==> src/rtl/uart_boot_loader.sv <==
// uart_boot_loader: owns the UART byte streams after reset, receives a length-prefixed
// program image, writes it word by word into instruction memory, acknowledges the host
// and then hands both streams to the core through a combinational pass-through.
module uart_boot_loader #(
   parameter int unsigned ADDR_WIDTH = 14,
   parameter logic [7:0]  ACK_BYTE   = 8'hAA,
   parameter logic [7:0]  ERR_BYTE   = 8'hEE
) (
   input  logic                  clk,
   input  logic                  reset,
   output logic                  core_reset_o,
   output logic                  loading_o,
   output logic                  error_o,
   output logic                  imem_we_o,
   output logic [ADDR_WIDTH-1:0] imem_addr_o,
   output logic [31:0]           imem_wdata_o,
   output logic                  ctl_out_valid_o,
   input  logic [7:0]            ctl_out_data_i,
   input  logic                  ctl_out_ready_i,
   output logic                  ctl_in_valid_o,
   output logic [7:0]            ctl_in_data_o,
   input  logic                  ctl_in_ready_i,
   input  logic                  core_out_valid_i,
   output logic [7:0]            core_out_data_o,
   output logic                  core_out_ready_o,
   input  logic                  core_in_valid_i,
   input  logic [7:0]            core_in_data_i,
   output logic                  core_in_ready_o
);

   // One extra bit so a count of exactly 2**32-1 still compares correctly.
   localparam logic [32:0] Capacity = 33'd1 << ADDR_WIDTH;

   typedef enum logic [2:0] {
      StLen,
      StData,
      StSendAck,
      StSendErr,
      StRun,
      StHalt
   } state_e;

   state_e                state_q, state_d;
   logic [1:0]            byte_cnt_q, byte_cnt_d;
   logic [31:0]           count_q, count_d;
   logic [31:0]           remaining_q, remaining_d;
   logic [31:0]           word_q, word_d;
   logic [ADDR_WIDTH-1:0] addr_q, addr_d;
   logic                  error_q, error_d;
   logic                  we_q, we_d;
   logic [ADDR_WIDTH-1:0] waddr_q, waddr_d;
   logic [31:0]           wdata_q, wdata_d;

   // Little-endian assembly: each new byte enters at the top and older bytes shift down.
   logic [31:0] count_full;
   logic [31:0] word_full;
   assign count_full = {ctl_out_data_i, count_q[31:8]};
   assign word_full  = {ctl_out_data_i, word_q[31:8]};

   // State and datapath registers, synchronous active-high reset.
   always_ff @(posedge clk) begin
      if (reset) begin
         state_q     <= StLen;
         byte_cnt_q  <= 2'd0;
         count_q     <= 32'd0;
         remaining_q <= 32'd0;
         word_q      <= 32'd0;
         addr_q      <= '0;
         error_q     <= 1'b0;
         we_q        <= 1'b0;
         waddr_q     <= '0;
         wdata_q     <= 32'd0;
      end else begin
         state_q     <= state_d;
         byte_cnt_q  <= byte_cnt_d;
         count_q     <= count_d;
         remaining_q <= remaining_d;
         word_q      <= word_d;
         addr_q      <= addr_d;
         error_q     <= error_d;
         we_q        <= we_d;
         waddr_q     <= waddr_d;
         wdata_q     <= wdata_d;
      end
   end

   // Next-state logic: length capture, word assembly and the write strobe.
   always_comb begin
      state_d     = state_q;
      byte_cnt_d  = byte_cnt_q;
      count_d     = count_q;
      remaining_d = remaining_q;
      word_d      = word_q;
      addr_d      = addr_q;
      error_d     = error_q;
      we_d        = 1'b0;
      waddr_d     = waddr_q;
      wdata_d     = wdata_q;
      unique case (state_q)
         StLen: begin
            if (ctl_out_ready_i) begin
               count_d    = count_full;
               byte_cnt_d = byte_cnt_q + 2'd1;
               if (byte_cnt_q == 2'd3) begin
                  if (count_full == 32'd0) begin
                     state_d = StSendAck;
                  end else if ({1'b0, count_full} > Capacity) begin
                     state_d = StSendErr;
                     error_d = 1'b1;
                  end else begin
                     state_d     = StData;
                     remaining_d = count_full;
                     addr_d      = '0;
                  end
               end
            end
         end
         StData: begin
            if (ctl_out_ready_i) begin
               word_d     = word_full;
               byte_cnt_d = byte_cnt_q + 2'd1;
               if (byte_cnt_q == 2'd3) begin
                  we_d        = 1'b1;
                  waddr_d     = addr_q;
                  wdata_d     = word_full;
                  remaining_d = remaining_q - 32'd1;
                  // Hold the address on the last word so a full image never wraps it.
                  if (remaining_q == 32'd1) begin
                     state_d = StSendAck;
                  end else begin
                     addr_d = addr_q + 1'b1;
                  end
               end
            end
         end
         StSendAck: begin
            if (ctl_in_ready_i) state_d = StRun;
         end
         StSendErr: begin
            if (ctl_in_ready_i) state_d = StHalt;
         end
         StRun, StHalt: begin
         end
         default: state_d = StLen;
      endcase
   end

   // Stream ownership: loader handshakes outside RUN, straight wires to the core in RUN.
   always_comb begin
      ctl_out_valid_o  = 1'b0;
      ctl_in_valid_o   = 1'b0;
      ctl_in_data_o    = 8'd0;
      core_out_data_o  = 8'd0;
      core_out_ready_o = 1'b0;
      core_in_ready_o  = 1'b0;
      if (!reset) begin
         unique case (state_q)
            StLen, StData: ctl_out_valid_o = 1'b1;
            StSendAck: begin
               ctl_in_valid_o = 1'b1;
               ctl_in_data_o  = ACK_BYTE;
            end
            StSendErr: begin
               ctl_in_valid_o = 1'b1;
               ctl_in_data_o  = ERR_BYTE;
            end
            StRun: begin
               ctl_out_valid_o  = core_out_valid_i;
               core_out_data_o  = ctl_out_data_i;
               core_out_ready_o = ctl_out_ready_i;
               ctl_in_valid_o   = core_in_valid_i;
               ctl_in_data_o    = core_in_data_i;
               core_in_ready_o  = ctl_in_ready_i;
            end
            default: begin
            end
         endcase
      end
   end

   assign core_reset_o = (state_q != StRun);
   assign loading_o    = (state_q != StRun);
   assign error_o      = error_q;
   assign imem_we_o    = we_q;
   assign imem_addr_o  = waddr_q;
   assign imem_wdata_o = wdata_q;

endmodule

==> config.mk <==
export PLATFORM = ihp-sg13g2
export DESIGN_NAME = uart_boot_loader
export DESIGN_NICKNAME = d
export VERILOG_FILES = /design/src/rtl/uart_boot_loader.sv
export SDC_FILE = /design/constraint.sdc
export NUM_CORES = 1
export LEC_CHECK = 0
export ABC_AREA = 1
export BUFFER_PORTS_ARGS = -buffer_cell sg13g2_buf_2
export CORE_ASPECT_RATIO = 1.2
export CORE_MARGIN = 20
export CORE_UTILIZATION = 63
export CTS_BUF_LIST = sg13g2_buf_8 sg13g2_buf_16
export CTS_CLUSTER_DIAMETER = 150
export DETAILED_ROUTE_END_ITERATION = 10
export PLACE_DENSITY = 0.9
export RECOVER_POWER = 25
export SYNTH_ARGS = -nofsm -noshare
export SYNTH_HDL_FRONTEND = slang
export SYNTH_SLANG_ARGS = --single-unit
==> constraint.sdc <==
create_clock -name clk -period 2.3 [get_ports clk]
set_input_delay 0.115 -clock clk [delete_from_list [all_inputs] [get_ports clk]]
set_output_delay 0.115 -clock clk [all_outputs]
set_load 0.01 [all_outputs]
# [Word level (Yosys, flattened, before mapping)]
# Cells that the tools add are included.
[totals] reg_bits=163 in_bits=22 output_inout_bits=70 word_cells=89
[op_classes] addsub=3 order_cmp=1 n_eq_ne=18 n_mux=38 bitwise=4 n_reduce_logical=15
[ops] operator="two-way mux 32 bit" n=6
[ops] operator="two-way mux 14 bit" n=7
[ops] operator="case mux 32 bit (2 select lines)" n=1
[ops] operator="== test 32 x 1 -> 1 bit (second input constant)" n=1
[ops] operator="greater-than comparator 32 x 15 -> 1 bit (second input constant)" n=1
[ops] operator="logical NOT 32 bit" n=1
[ops] operator="subtractor 32 x 1 -> 32 bit (second input constant)" n=1
[ops] operator="case mux 14 bit (2 select lines)" n=1
[ops] operator="two-way mux 8 bit" n=3
[ops] operator="case mux 8 bit (3 select lines)" n=1
[ops] operator="two-way mux 3 bit" n=7
[ops] operator="!= test 2 bit (second input constant)" n=10
[ops] operator="AND reduction 8 bit" n=2
[ops] operator="case mux 3 bit (5 select lines)" n=1
[ops] operator="adder 14 x 1 -> 14 bit (second input constant)" n=1
[ops] operator="two-way mux 1 bit" n=7
[ops] operator="AND reduction 7 bit" n=1
[ops] operator="== test 3 x 2 -> 1 bit (second input constant)" n=2
[ops] operator="== test 3 bit (second input constant)" n=2
[ops] operator="AND reduction 2 bit" n=3
[ops] operator="OR reduction 2 bit" n=3
[ops] operator="AND reduction 5 bit" n=1
[ops] operator="two-way mux 2 bit" n=2
[ops] operator="inverter 1 bit" n=4
[ops] operator="9 further kinds" n=10

# [Logic depth before layout (Yosys ltp)]
# Gate-level depths: netlist (run 1).
[depth] depth_word=6 depth_mapped=14 depth_no_buf=12

# [Worst setup path after synthesis (run 1)]
# OpenSTA, ideal clock, no wires.
[synth_timing] path_kind="flip-flop to flip-flop" start="register remaining_q[5]" end="register remaining_q[29]" setup_ns=0.118 t_arrival_ns=1.128 required_time_ns=2.182 slack_ns=1.053 stages_incl_launch_ff=10 period_less_slack_ns=1.247 cell_sequence="dfrbpq_1 -> nor2_2 -> nand3_1 -> nor2_2 -> nand3_1 -> nor2_2 -> nand3_1 -> nand2_2 -> nor2b_1 -> nor2_1"
[synth_via] elab_chain_cells=4
[synth_lines] element="start, declared" line_no="46" text="logic [31:0] remaining_q, remaining_d;"
[synth_lines] element="start signal, assigned" line_no="77" text="remaining_q <= remaining_d;"
[synth_lines] element="subtractor 32 x 1 -> 32 bit" line_no="126" text="remaining_d = remaining_q - 32'd1;"
[synth_lines] element="two-way mux 32 bit" line_no="122" text="if (byte_cnt_q == 2'd3) begin"
[synth_lines] element="two-way mux 32 bit" line_no="119" text="if (ctl_out_ready_i) begin"
[synth_lines] element="case mux 32 bit (2 select lines)" line_no="99" text="unique case (state_q)"
# Every way passes these cells. The select of a mux whose other input is x is not followed.
# A chain may end at the register's enable or synchronous reset.

# [Worst setup path in the final report (run 1)]
[layout_timing] start="input port ctl_out_data_i[1]" end="register remaining_q[9]"
[layout_via] elab_chain_cells=3 word_cells_on_any_way=5 classes_between="order compare: 1; eq/ne: 2; reduce/logical: 2"
[layout_lines] element="start, declared" line_no="18" text="input logic [7:0] ctl_out_data_i,"
[layout_lines] element="greater-than comparator 32 x 15 -> 1 bit or logical NOT 32 bit (tied branches)" line_no="107, 105"
[layout_lines] element="!= test 2 bit (no source line)"
[layout_lines] element="AND reduction 7 bit (no source line) (*)"
# Mark *: on every way between the ends. The rest lies on a longest branch, timed or not.

==> flow_summary.yaml, run 1 <==
layout:
  drive_above_1_share_pct: 8.82
  post-route-util_pct: 82.7
  antenna_cells: 0
  final_area_mm2: 0.0170
  finalNetCount: 1247
  fin_cells: 1236
  area_growth_pct: 26.8
  fillers: 752
synthesis:
  ys_types: 27
  synth_top_area_cell: "dfrbpq_1"
  ys.flop_type: "dfrbpq_1"
  synth_common_cells: "a21oi_1, dfrbpq_1, o21ai_1, inv_1, nand2_1"
  synthTopCellsByArea: "dfrbpq_1, a21oi_1, o21ai_1"
  yosysWarnings: 1
  synth.most_common_cell: "a21oi_1"
  avgSynthCellArea_um2: 14.8
  ys_ff_latch: 147
  yosysTopAreaCellShare_pct: 53.6
  netlist_area_mm2: 0.0134
  syn_inst: 908
  synth.yosys.seq_area_share_pct: 53.6
setup_path:
  slowest_stage: "dlygate4sd3_1"
  r2r-start: "count_q[26]"
  ff2ff_path_depth: 13
  arrival_ns: 2.13
  cp_top_family: "buffers and inverters"
  start_kind: "input pin"
  path_max_fanout: 8
  r2r_end: "remaining_q[9]"
  path_cells: "dlygate4sd3_1 -> buf_2 -> inv_1 -> nand2_1 -> nor2_1 -> nand2_1 -> nor2_1 -> nand3_1 -> nand2_1 -> nand2_2 -> inv_1 -> buf_1 -> buf_1 -> o21ai_1 -> a21oi_1"
  required_ns: 2.53
  cp_num_buf_inv: 6
  path_class: "in -> reg"
  crit_path_frequent_cell: "nand2_1"
  max_stage_delay_ns: 0.36
  rrSetupSlack_ns: 0.45
  end_kind: "flop"
power_and_ir_drop:
  seq_power_share_pct: 51.9
  p_leak_nw: 353
  power_density_mw_per_mm2: 403
  peakVddDrop_v: 0.00561
  p_int_mw: 5.70
  p_sw_share_pct: 17.0
  fin_total_pwr_mw: 6.87
  p_comb_share_pct: 4.5
  p_switching_mw: 1.17
  p_clk_share_pct: 43.6
run:
  cap_violations: 0
clock_network:
  clock_sinks: 147
  cts_max_level: 5
  cts_hold_buf: 9
  cts_resized: 0
  numCtsBuffers: 49
  clock_latency_ns: 0.37
  clk_pin_slew_worst_paths_ns: 0.02
  cts_tree: "built"
  cts_setup_buffers: 0
  cts-root-buf: "buf_8"
  cts_max_path_buffers: 3
timing:
  hold_viol_final: 0
  setup_tns_ns: 0
  fmax_mhz: 527
  holdWs_ns: 0.0655
  min_period_ns: 1.90
  drv_fanout: 1
  tightest_slew_ns: 0.302
  setup_violations: 0
  postLayoutSetupSlackWorst_ns: 0.402
  drv_slew: 0
  rsz0062_at_grt: "no"
  period_share_pct: 82.5
  clock_skew_ns: 0.00701
  relSlewSlack_pct: 88.0
global_route:
  track_usage_pct: 12.1
  grt_pass1_wl_um: 47800
  grt_max_degree: 17
  grt_remaining_overflow: 0
  antenna_found_initial: 0
  grt_pass1_vias: 7104
worst_hold_path:
  min_to: "byte_cnt_q[0]"
  hold_path_depth: 5
  hp-class: "in -> reg"
  hold_start: "ctl_out_ready_i"
route:
  drc: 0
  wl_per_cell_um: 24.8
  viasPerCell: 6.02
  drt_iter0_markers: 716
  dr_total_vias: 7437
  dr.pass1.iters: 4
  routed_wl_um: 30700
  antenna_left: 0
placement:
  placed_cells: 1165
  hpwl_um: 21100
  place.gp.congestion: 0.551
  place_ws_ns: 0.575
  dpl-instance-area_mm2: 0.0154
  io_buffer_count: 91
floorplan:
  die_area_mm2: 0.0346
  start_util_pct: 65.2
  die_x_um: 173
  die_y_um: 200
  io_pins: 92
  rows: 41
  nWellTaps: 0
  core_area_mm2: 0.0206
status:
  status: "complete, but fails checks"
  violations: "max-fanout violations"
## area by class of cell
class                      count  area [um2]  share of cell area [%]
inverter                     113         624                    3.66
clock inverter                13        70.8                   0.415
multi-input combinational    589        5120                    30.0
sequential                   147        7200                    42.3
clock buffer                  49        1500                    8.83
tie                          147        1070                    6.26
timing repair buffer         178        1450                    8.50
## worst max path at each step
| stage | startpoint | endpoint | slack, ns | depth (start not counted) |
|---|---|---|---|---|
| 2_1_floorplan | remaining_q[5] | remaining_q[29] | 1.05 | 9 |
| 3_5_place_dp | ctl_out_data_i[1] | remaining_q[16] | 0.57 | 14 |
| 3_3_place_gp | state_q[2] | addr_q[9] | 0.63 | 9 |
| 4_1_cts | count_q[26] | remaining_q[9] | 0.49 | 13 |
| 5_1_grt | count_q[26] | remaining_q[9] | 0.29 | 13 |
| 6_report | ctl_out_data_i[1] | remaining_q[9] | 0.40 | 15 |
## flip-flops by register name, indices dropped and copies added (netlist names)
signal        cells
state_q           3
imem_wdata_o     32
word_q           24
byte_cnt_q        2
error_o           1
imem_we_o         1
imem_addr_o      14
count_q          24
remaining_q      32
addr_q           14
## power groups by stage
stage,Combinational [mW],Sequential (mW),Clock [mW]
2_1_floorplan,0.190,3.58,0
3_3_place_gp,0.270,3.59,0
3_5_place_dp,0.276,3.59,0
4_1_cts,0.294,3.56,3.01
5_1_grt,0.343,3.57,3.14
6_report,0.310,3.56,3.00
## cell usage in the layout, fill, tap and decap left out
cell and n:
nand4_1 6, nor3_1 22, and2_1 4, nor4_1 1, buf_8 33, buf_16 16, tiehi 147, dlygate4sd3_1 9
dfrbpq_1 147, nor2_1 86, and3_1 1, a22oi_1 9, nor2_2 5, o21ai_1 140, nand3b_1 1, nand2b_1 4
nand3_1 22, xnor2_1 8, nand2_2 4, inv_1 121, nor3_2 2, nand2_1 106, buf_1 128, a21oi_1 154
nor2b_1 11, buf_2 41, nor2b_2 3, inv_2 5
## metal layers
metal   routed length, um  track usage (%)  up-vias  share of wire [%]
Metal4               3070             1.67        4                 10
Metal5                  8                0        -              0.026
Metal2              16200             34.0     3393                 53
Metal1                  -                -     3610                  -
Metal3              11400             15.4      430                 37
## worst min-delay path: stages
cell	delay (ns)
buf_2	0.08
nand2_1	0.04
inv_1	0.05
nor2_1	0.06
nor3_1	0.04
## logic make-up after synthesis
| family | count (synthesis) | share of synthesized area, % |
|---|---|---|
| compound gates | 303 | 20.6 |
| xor+xnor | 8 | 0.865 |
| flops | 147 | 53.6 |
| buf+inv | 171 | 8.19 |
| other cells | 1 | 0.0540 |
| simple gates | 278 | 16.7 |
(Power assumes the default switching activity.)
==> run 2, diff against run 1 <==
CORE_UTILIZATION = 58   (was 63)
PLACE_DENSITY = 0.84   (was 0.9)
clock period = 1.9 ns   (was 2.3 ns; I/O delays follow)
==> run 2 against run 1 <==
Effect of this change:
- the flow still finishes with violations (max-fanout violations)
- setup slack got worse by 0.14 ns
- sequential share of layout area fell by 0.22 points
- clock power rose by 21%
- critical path depth did not move
- cell count increased by 0.81%
- combinational power grew 17%
- clock-buffer cell count is the same
- register-to-register slack worse by 0.16 ns
- wire length shrank 7.9%
- power increased by 21%
- die area grew 6.7%
- clock skew up 0.0056 ns
- critical endpoint is now addr_q[7]
==> flow_summary.yaml, run 2 (synthesis results as in run 1) <==
timing:
  drv_slew: 0
  postLayoutSetupSlackWorst_ns: 0.265
  setup_tns_ns: 0
  setup_violations: 0
  clock_skew_ns: 0.0126
  hold_viol_final: 0
  period_share_pct: 86.1
  relSlewSlack_pct: 88.8
  fmax_mhz: 611
  tightest_slew_ns: 0.281
  drv_fanout: 1
  rsz0062_at_grt: "no"
  min_period_ns: 1.64
placement:
  io_buffer_count: 91
  place.gp.congestion: 0.568
  place_ws_ns: 0.329
  dpl-instance-area_mm2: 0.0155
  hpwl_um: 20500
layout:
  antenna_cells: 0
  area_growth_pct: 27.5
  layout_commonest_cell: "a21oi_1"
  post-route-util_pct: 75.9
  final_cell_mix: "a21oi_1, dfrbpq_1, tiehi, o21ai_1, buf_1"
  drive_above_1_share_pct: 9.15
  finalNetCount: 1257
  final_area_mm2: 0.0171
floorplan:
  rows: 43
  die_area_mm2: 0.0370
  start_util_pct: 59.6
  nWellTaps: 0
  die_x_um: 179
  io_pins: 92
  die_y_um: 207
  core_area_mm2: 0.0225
global_route:
  grt_max_degree: 17
  track_usage_pct: 10.5
  grt_remaining_overflow: 0
  grt_pass1_vias: 6874
  grt_pass1_wl_um: 44800
  antenna_found_initial: 0
setup_path:
  crit_path_frequent_cell: "nand2_1"
  start_kind: "input pin"
  r2r-start: "state_q[2]"
  rrSetupSlack_ns: 0.29
  path_cells: "dlygate4sd3_1 -> buf_2 -> inv_1 -> nand2_1 -> nor2_1 -> nand2_1 -> nor2_1 -> nand3_1 -> nand2_1 -> nand2_2 -> buf_1 -> nor2b_2 -> buf_1 -> nand2_1 -> a21oi_1"
  cp_num_buf_inv: 5
  r2r_end: "addr_q[7]"
  end_kind: "flop"
  cp_top_family: "buffers and inverters"
  path_class: "in -> reg"
  cp.depth: 15
  arrival_ns: 1.87
  slowest_stage: "dlygate4sd3_1"
  ff2ff_path_depth: 11
  required_ns: 2.13
  path_max_fanout: 8
  max_stage_delay_ns: 0.37
worst_hold_path:
  min_to: "byte_cnt_q[0]"
  hp-class: "in -> reg"
  hold_path_depth: 5
  hold_start: "ctl_out_ready_i"
route:
  drt_iter0_markers: 501
  dr_total_vias: 7088
  drc: 0
  viasPerCell: 5.69
  dr.pass1.iters: 4
  routed_wl_um: 28300
  wl_per_cell_um: 22.7
  antenna_left: 0
clock_network:
  numCtsBuffers: 49
  clk_pin_slew_worst_paths_ns: 0.03
  cts_max_level: 5
  clock_sinks: 147
  cts_resized: 0
  cts_max_path_buffers: 3
  cts-root-buf: "buf_8"
  clock_latency_ns: 0.37
  cts_tree: "built"
power_and_ir_drop:
  power_density_mw_per_mm2: 485
  p_leak_nw: 450
  peakVddDrop_v: 0.0116
run:
  cap_violations: 0
status:
  status: "complete, but fails checks"
  violations: "max-fanout violations"
[run 2: routing by layer]
layer	track usage [%]	vias up	wire length (um)
Metal5	0	-	0
Metal4	0.744	0	1670
Metal3	14.5	282	11100
Metal2	28.4	3178	15600
Metal1	-	3628	-
[run 2: layout make-up]
cell class              instances  area, um2
inverters                     113        624
fillers                       978       5430
tie cells                     147       1070
clock buffers                  49       1500
flip-flops and latches        147       7200
repair buffers                188       1530
clock inverters                13       70.8
multi-input cells             589       5120
[run 2: metrics by stage]
| step | cells | hold slack [ns] | total power, mW |
|---|---|---|---|
| after floorplan | 1054 | 0.219 | 4.57 |
| after global placement | 1175 | 0.274 | 4.67 |
| after detailed placement | 1175 | 0.277 | 4.68 |
| after CTS | 1246 | 0.0431 | 8.30 |
| after global routing | 1246 | 0.0503 | 8.54 |
| final | 1246 | 0.0797 | 8.31 |
[run 2: what timing repair did]
action / CTS / global route
hold buffers: 9 / 0
setup buffers: 0 / 0
endpoints found under the hold margin: 28 / 0
[run 2: power by group]
group / switching (mW) / internal, mW / total, mW
registers: 0.0291 / 4.28 / 4.31
logic: 0.250 / 0.113 / 0.363
clock network: 1.12 / 2.51 / 3.63
[run 2: worst register-to-register path: stages (launching register included)]
cell      delay (ns)
dfrbpq_1        0.21
nor2_1          0.16
nand2_1         0.08
inv_1           0.07
nand2_1         0.09
nor2_1          0.16
nand2_2         0.09
buf_1           0.14
nor2b_2         0.12
buf_1           0.18
nand2_1         0.09
a21oi_1         0.10
[run 2: worst max-delay path by stage]
stage                      start         endpoint  slack (ns)
3_5_place_dp         count_q[23]  remaining_q[17]        0.33
5_1_grt              count_q[25]        addr_q[7]         0.1
2_1_floorplan     remaining_q[5]  remaining_q[29]        0.65
3_3_place_gp   ctl_out_data_i[7]   remaining_q[8]        0.39
6_report       ctl_out_data_i[1]        addr_q[7]        0.26
4_1_cts              count_q[30]        addr_q[7]        0.31
==> run 3, diff against run 2 <==
ABC_AREA = default   (was 1)
CORE_UTILIZATION = 59   (was 58)
PLACE_DENSITY = 0.85   (was 0.84)
==> run 3 against run 2 <==
Effect of this change:
- the flow still finishes with violations (max-fanout violations)
- clock skew grew 0.0039 ns
- core utilization rose by 0.60 points
- setup slack worse by 0.11 ns
- flip-flop and latch count did not move
- first-iteration DRC count is 18% lower
- clock power about the same
- largest power group unchanged
- highest routed layer is now Metal5
==> flow_summary.yaml, run 3 <==
timing:
  tightest_slew_ns: 0.377
  relSlewSlack_pct: 85.0
  hold_viol_final: 0
  drv_fanout: 1
  rsz0062_at_grt: "no"
  fmax_mhz: 572
  min_period_ns: 1.75
  clock_skew_ns: 0.0165
  setup_tns_ns: 0
  postLayoutSetupSlackWorst_ns: 0.152
  holdWs_ns: 0.0592
  drv_slew: 0
  period_share_pct: 92.0
  setup_violations: 0
synthesis:
  avgSynthCellArea_um2: 15.5
  synth.most_common_cell: "nand2_1"
  muxShareOfSynthArea_pct: 1.32
  ys_ff_latch: 147
  synth_common_cells: "nand2_1, a21oi_1, dfrbpq_1, o21ai_1, buf_1"
  yosysTopAreaCellShare_pct: 52.4
  synth_top_area_cell: "dfrbpq_1"
  yosysWarnings: 1
  synth_xor_area_share_pct: 0.317
  synth_comb_area_leader: "simple AND/OR/NAND/NOR gates"
  synthSimpleGateAreaFrac_pct: 24.3
  netlist_area_mm2: 0.0137
  ys.flop_type: "dfrbpq_1"
  synth_compound_area_share_pct: 15.7
  synth.yosys.seq_area_share_pct: 52.4
  syn_inst: 888
  ys_types: 38
  synthTopCellsByArea: "dfrbpq_1, nand2_1, a21oi_1"
layout:
  finalNetCount: 1227
  area_growth_pct: 25.7
  layout_commonest_cell: "nand2_1"
  drive_above_1_share_pct: 9.13
  antenna_cells: 0
  final_area_mm2: 0.0173
  final_cell_mix: "nand2_1, a21oi_1, dfrbpq_1, tiehi, buf_1"
placement:
  place_ws_ns: 0.187
  dpl-instance-area_mm2: 0.0157
  hpwl_um: 21300
  place.gp.congestion: 0.462
  io_buffer_count: 91
setup_path:
  path_class: "reg -> reg"
  path_max_fanout: 8
  end_kind: "flop"
  start_kind: "flop"
  required_ns: 2.14
  ff2ff_path_depth: 7
  arrival_ns: 1.99
floorplan:
  nWellTaps: 0
  die_y_um: 207
  rows: 43
  io_pins: 92
  die_area_mm2: 0.0371
  start_util_pct: 60.9
  die_x_um: 179
  core_area_mm2: 0.0225
worst_hold_path:
  hp-class: "in -> reg"
  hold_path_depth: 4
route:
  drc: 0
  viasPerCell: 5.91
  dr_total_vias: 7187
  routed_wl_um: 29000
  dr_wl_metal4_um: 1720
  dr.pass1.iters: 5
  dr_wl_metal3_um: 10900
  wl_metal2_um: 16300
  drt_iter0_markers: 412
  wl_per_cell_um: 23.8
  antenna_left: 0
global_route:
  antenna_found_initial: 0
  track_usage_pct: 10.6
  grt_pass1_vias: 6842
  grt_remaining_overflow: 0
  grt_max_degree: 17
  grt_pass1_wl_um: 45600
clock_network:
  clk_pin_slew_worst_paths_ns: 0.02
  cts_setup_buffers: 0
  clock_latency_ns: 0.37
  clock_sinks: 147
  numCtsBuffers: 49
  cts_max_level: 5
  cts-root-buf: "buf_8"
  cts_tree: "built"
  cts_max_path_buffers: 3
power_and_ir_drop:
  peakVddDrop_v: 0.00551
  p_leak_nw: 435
  power_density_mw_per_mm2: 469
run:
  cap_violations: 0
status:
  status: "complete, but fails checks"
  violations: "max-fanout violations"
## run 3: cell types whose count changed in the layout (fill, tap and decap cells not counted), moves of 10 or more
cell	delta
o21ai_1	-83
and2_1	+20
nor4_1	+14
nor2_1	-36
nand2_1	+110
mux2_1	+10
inv_1	-87
## run 3: path summary, 6_finish.rpt
path / start / endpoint / slack (ns)
setup / recovery: count_q[19] / remaining_q[28] / 0.15
hold / removal: ctl_out_ready_i / byte_cnt_q[1] / 0.06
setup reg to reg: count_q[19] / remaining_q[28] / 0.15
hold reg to reg: imem_wdata_o[12] / imem_wdata_o[12] / 0.29
## run 3: cell families (layout without fill, tap and decap cells)
group | after synthesis | in the layout
simple gates | 402 | 402
compound gates | 230 | 230
flops | 147 | 147
buf+inv | 95 | 277
mux | 10 | 10
xor+xnor | 3 | 3
other cells | 1 | 147
## run 3: worst max-delay path, stage by stage (launching register included)
cell and delay [ns]:
dfrbpq_1 0.19, nor4_1 0.20, nand4_1 0.32, mux2_1 0.31, nand2_2 0.18, buf_1 0.18, a221oi_1 0.21, nor2_1 0.06
## run 3: cell type report
type                       instances  area, um2
clock buffer                      49       1500
tie                              147       1070
fill                             989       5290
multi-input combinational        645       5730
clock inverter                    13       70.8
timing repair buffer             194       1570
sequential                       147       7200
inverter                          21        114
## run 3: power breakdown
part / switching, mW / internal (mW) / total, mW
Combinational: 0.163 / 0.0738 / 0.237
Clock: 1.11 / 2.51 / 3.62
Sequential: 0.0168 / 4.22 / 4.24
## run 3: repair_timing
| action | CTS | global route |
|---|---|---|
| resized for setup | 0 | 0 |
| hold buffers | 7 | 0 |
| endpoints found under the hold margin | 17 | 0 |
## run 3: metal layers
| metal | vias up | share of wire (%) | GRT usage [%] |
|---|---|---|---|
| Metal5 | - | 0.059 | 0 |
| Metal4 | 3 | 5.9 | 0.243 |
| Metal3 | 269 | 38 | 13.8 |
| Metal2 | 3279 | 56 | 30.2 |
| Metal1 | 3636 | - | - |
## run 3: through the flow
stage	utilization (%)	cells	total power [mW]
2_1_floorplan	-	1034	4.42
3_3_place_gp	69.4	1147	4.49
3_5_place_dp	69.4	1147	4.49
4_1_cts	76.9	1216	8.10
5_1_grt	76.5	1216	8.29
6_report	76.5	1216	8.10
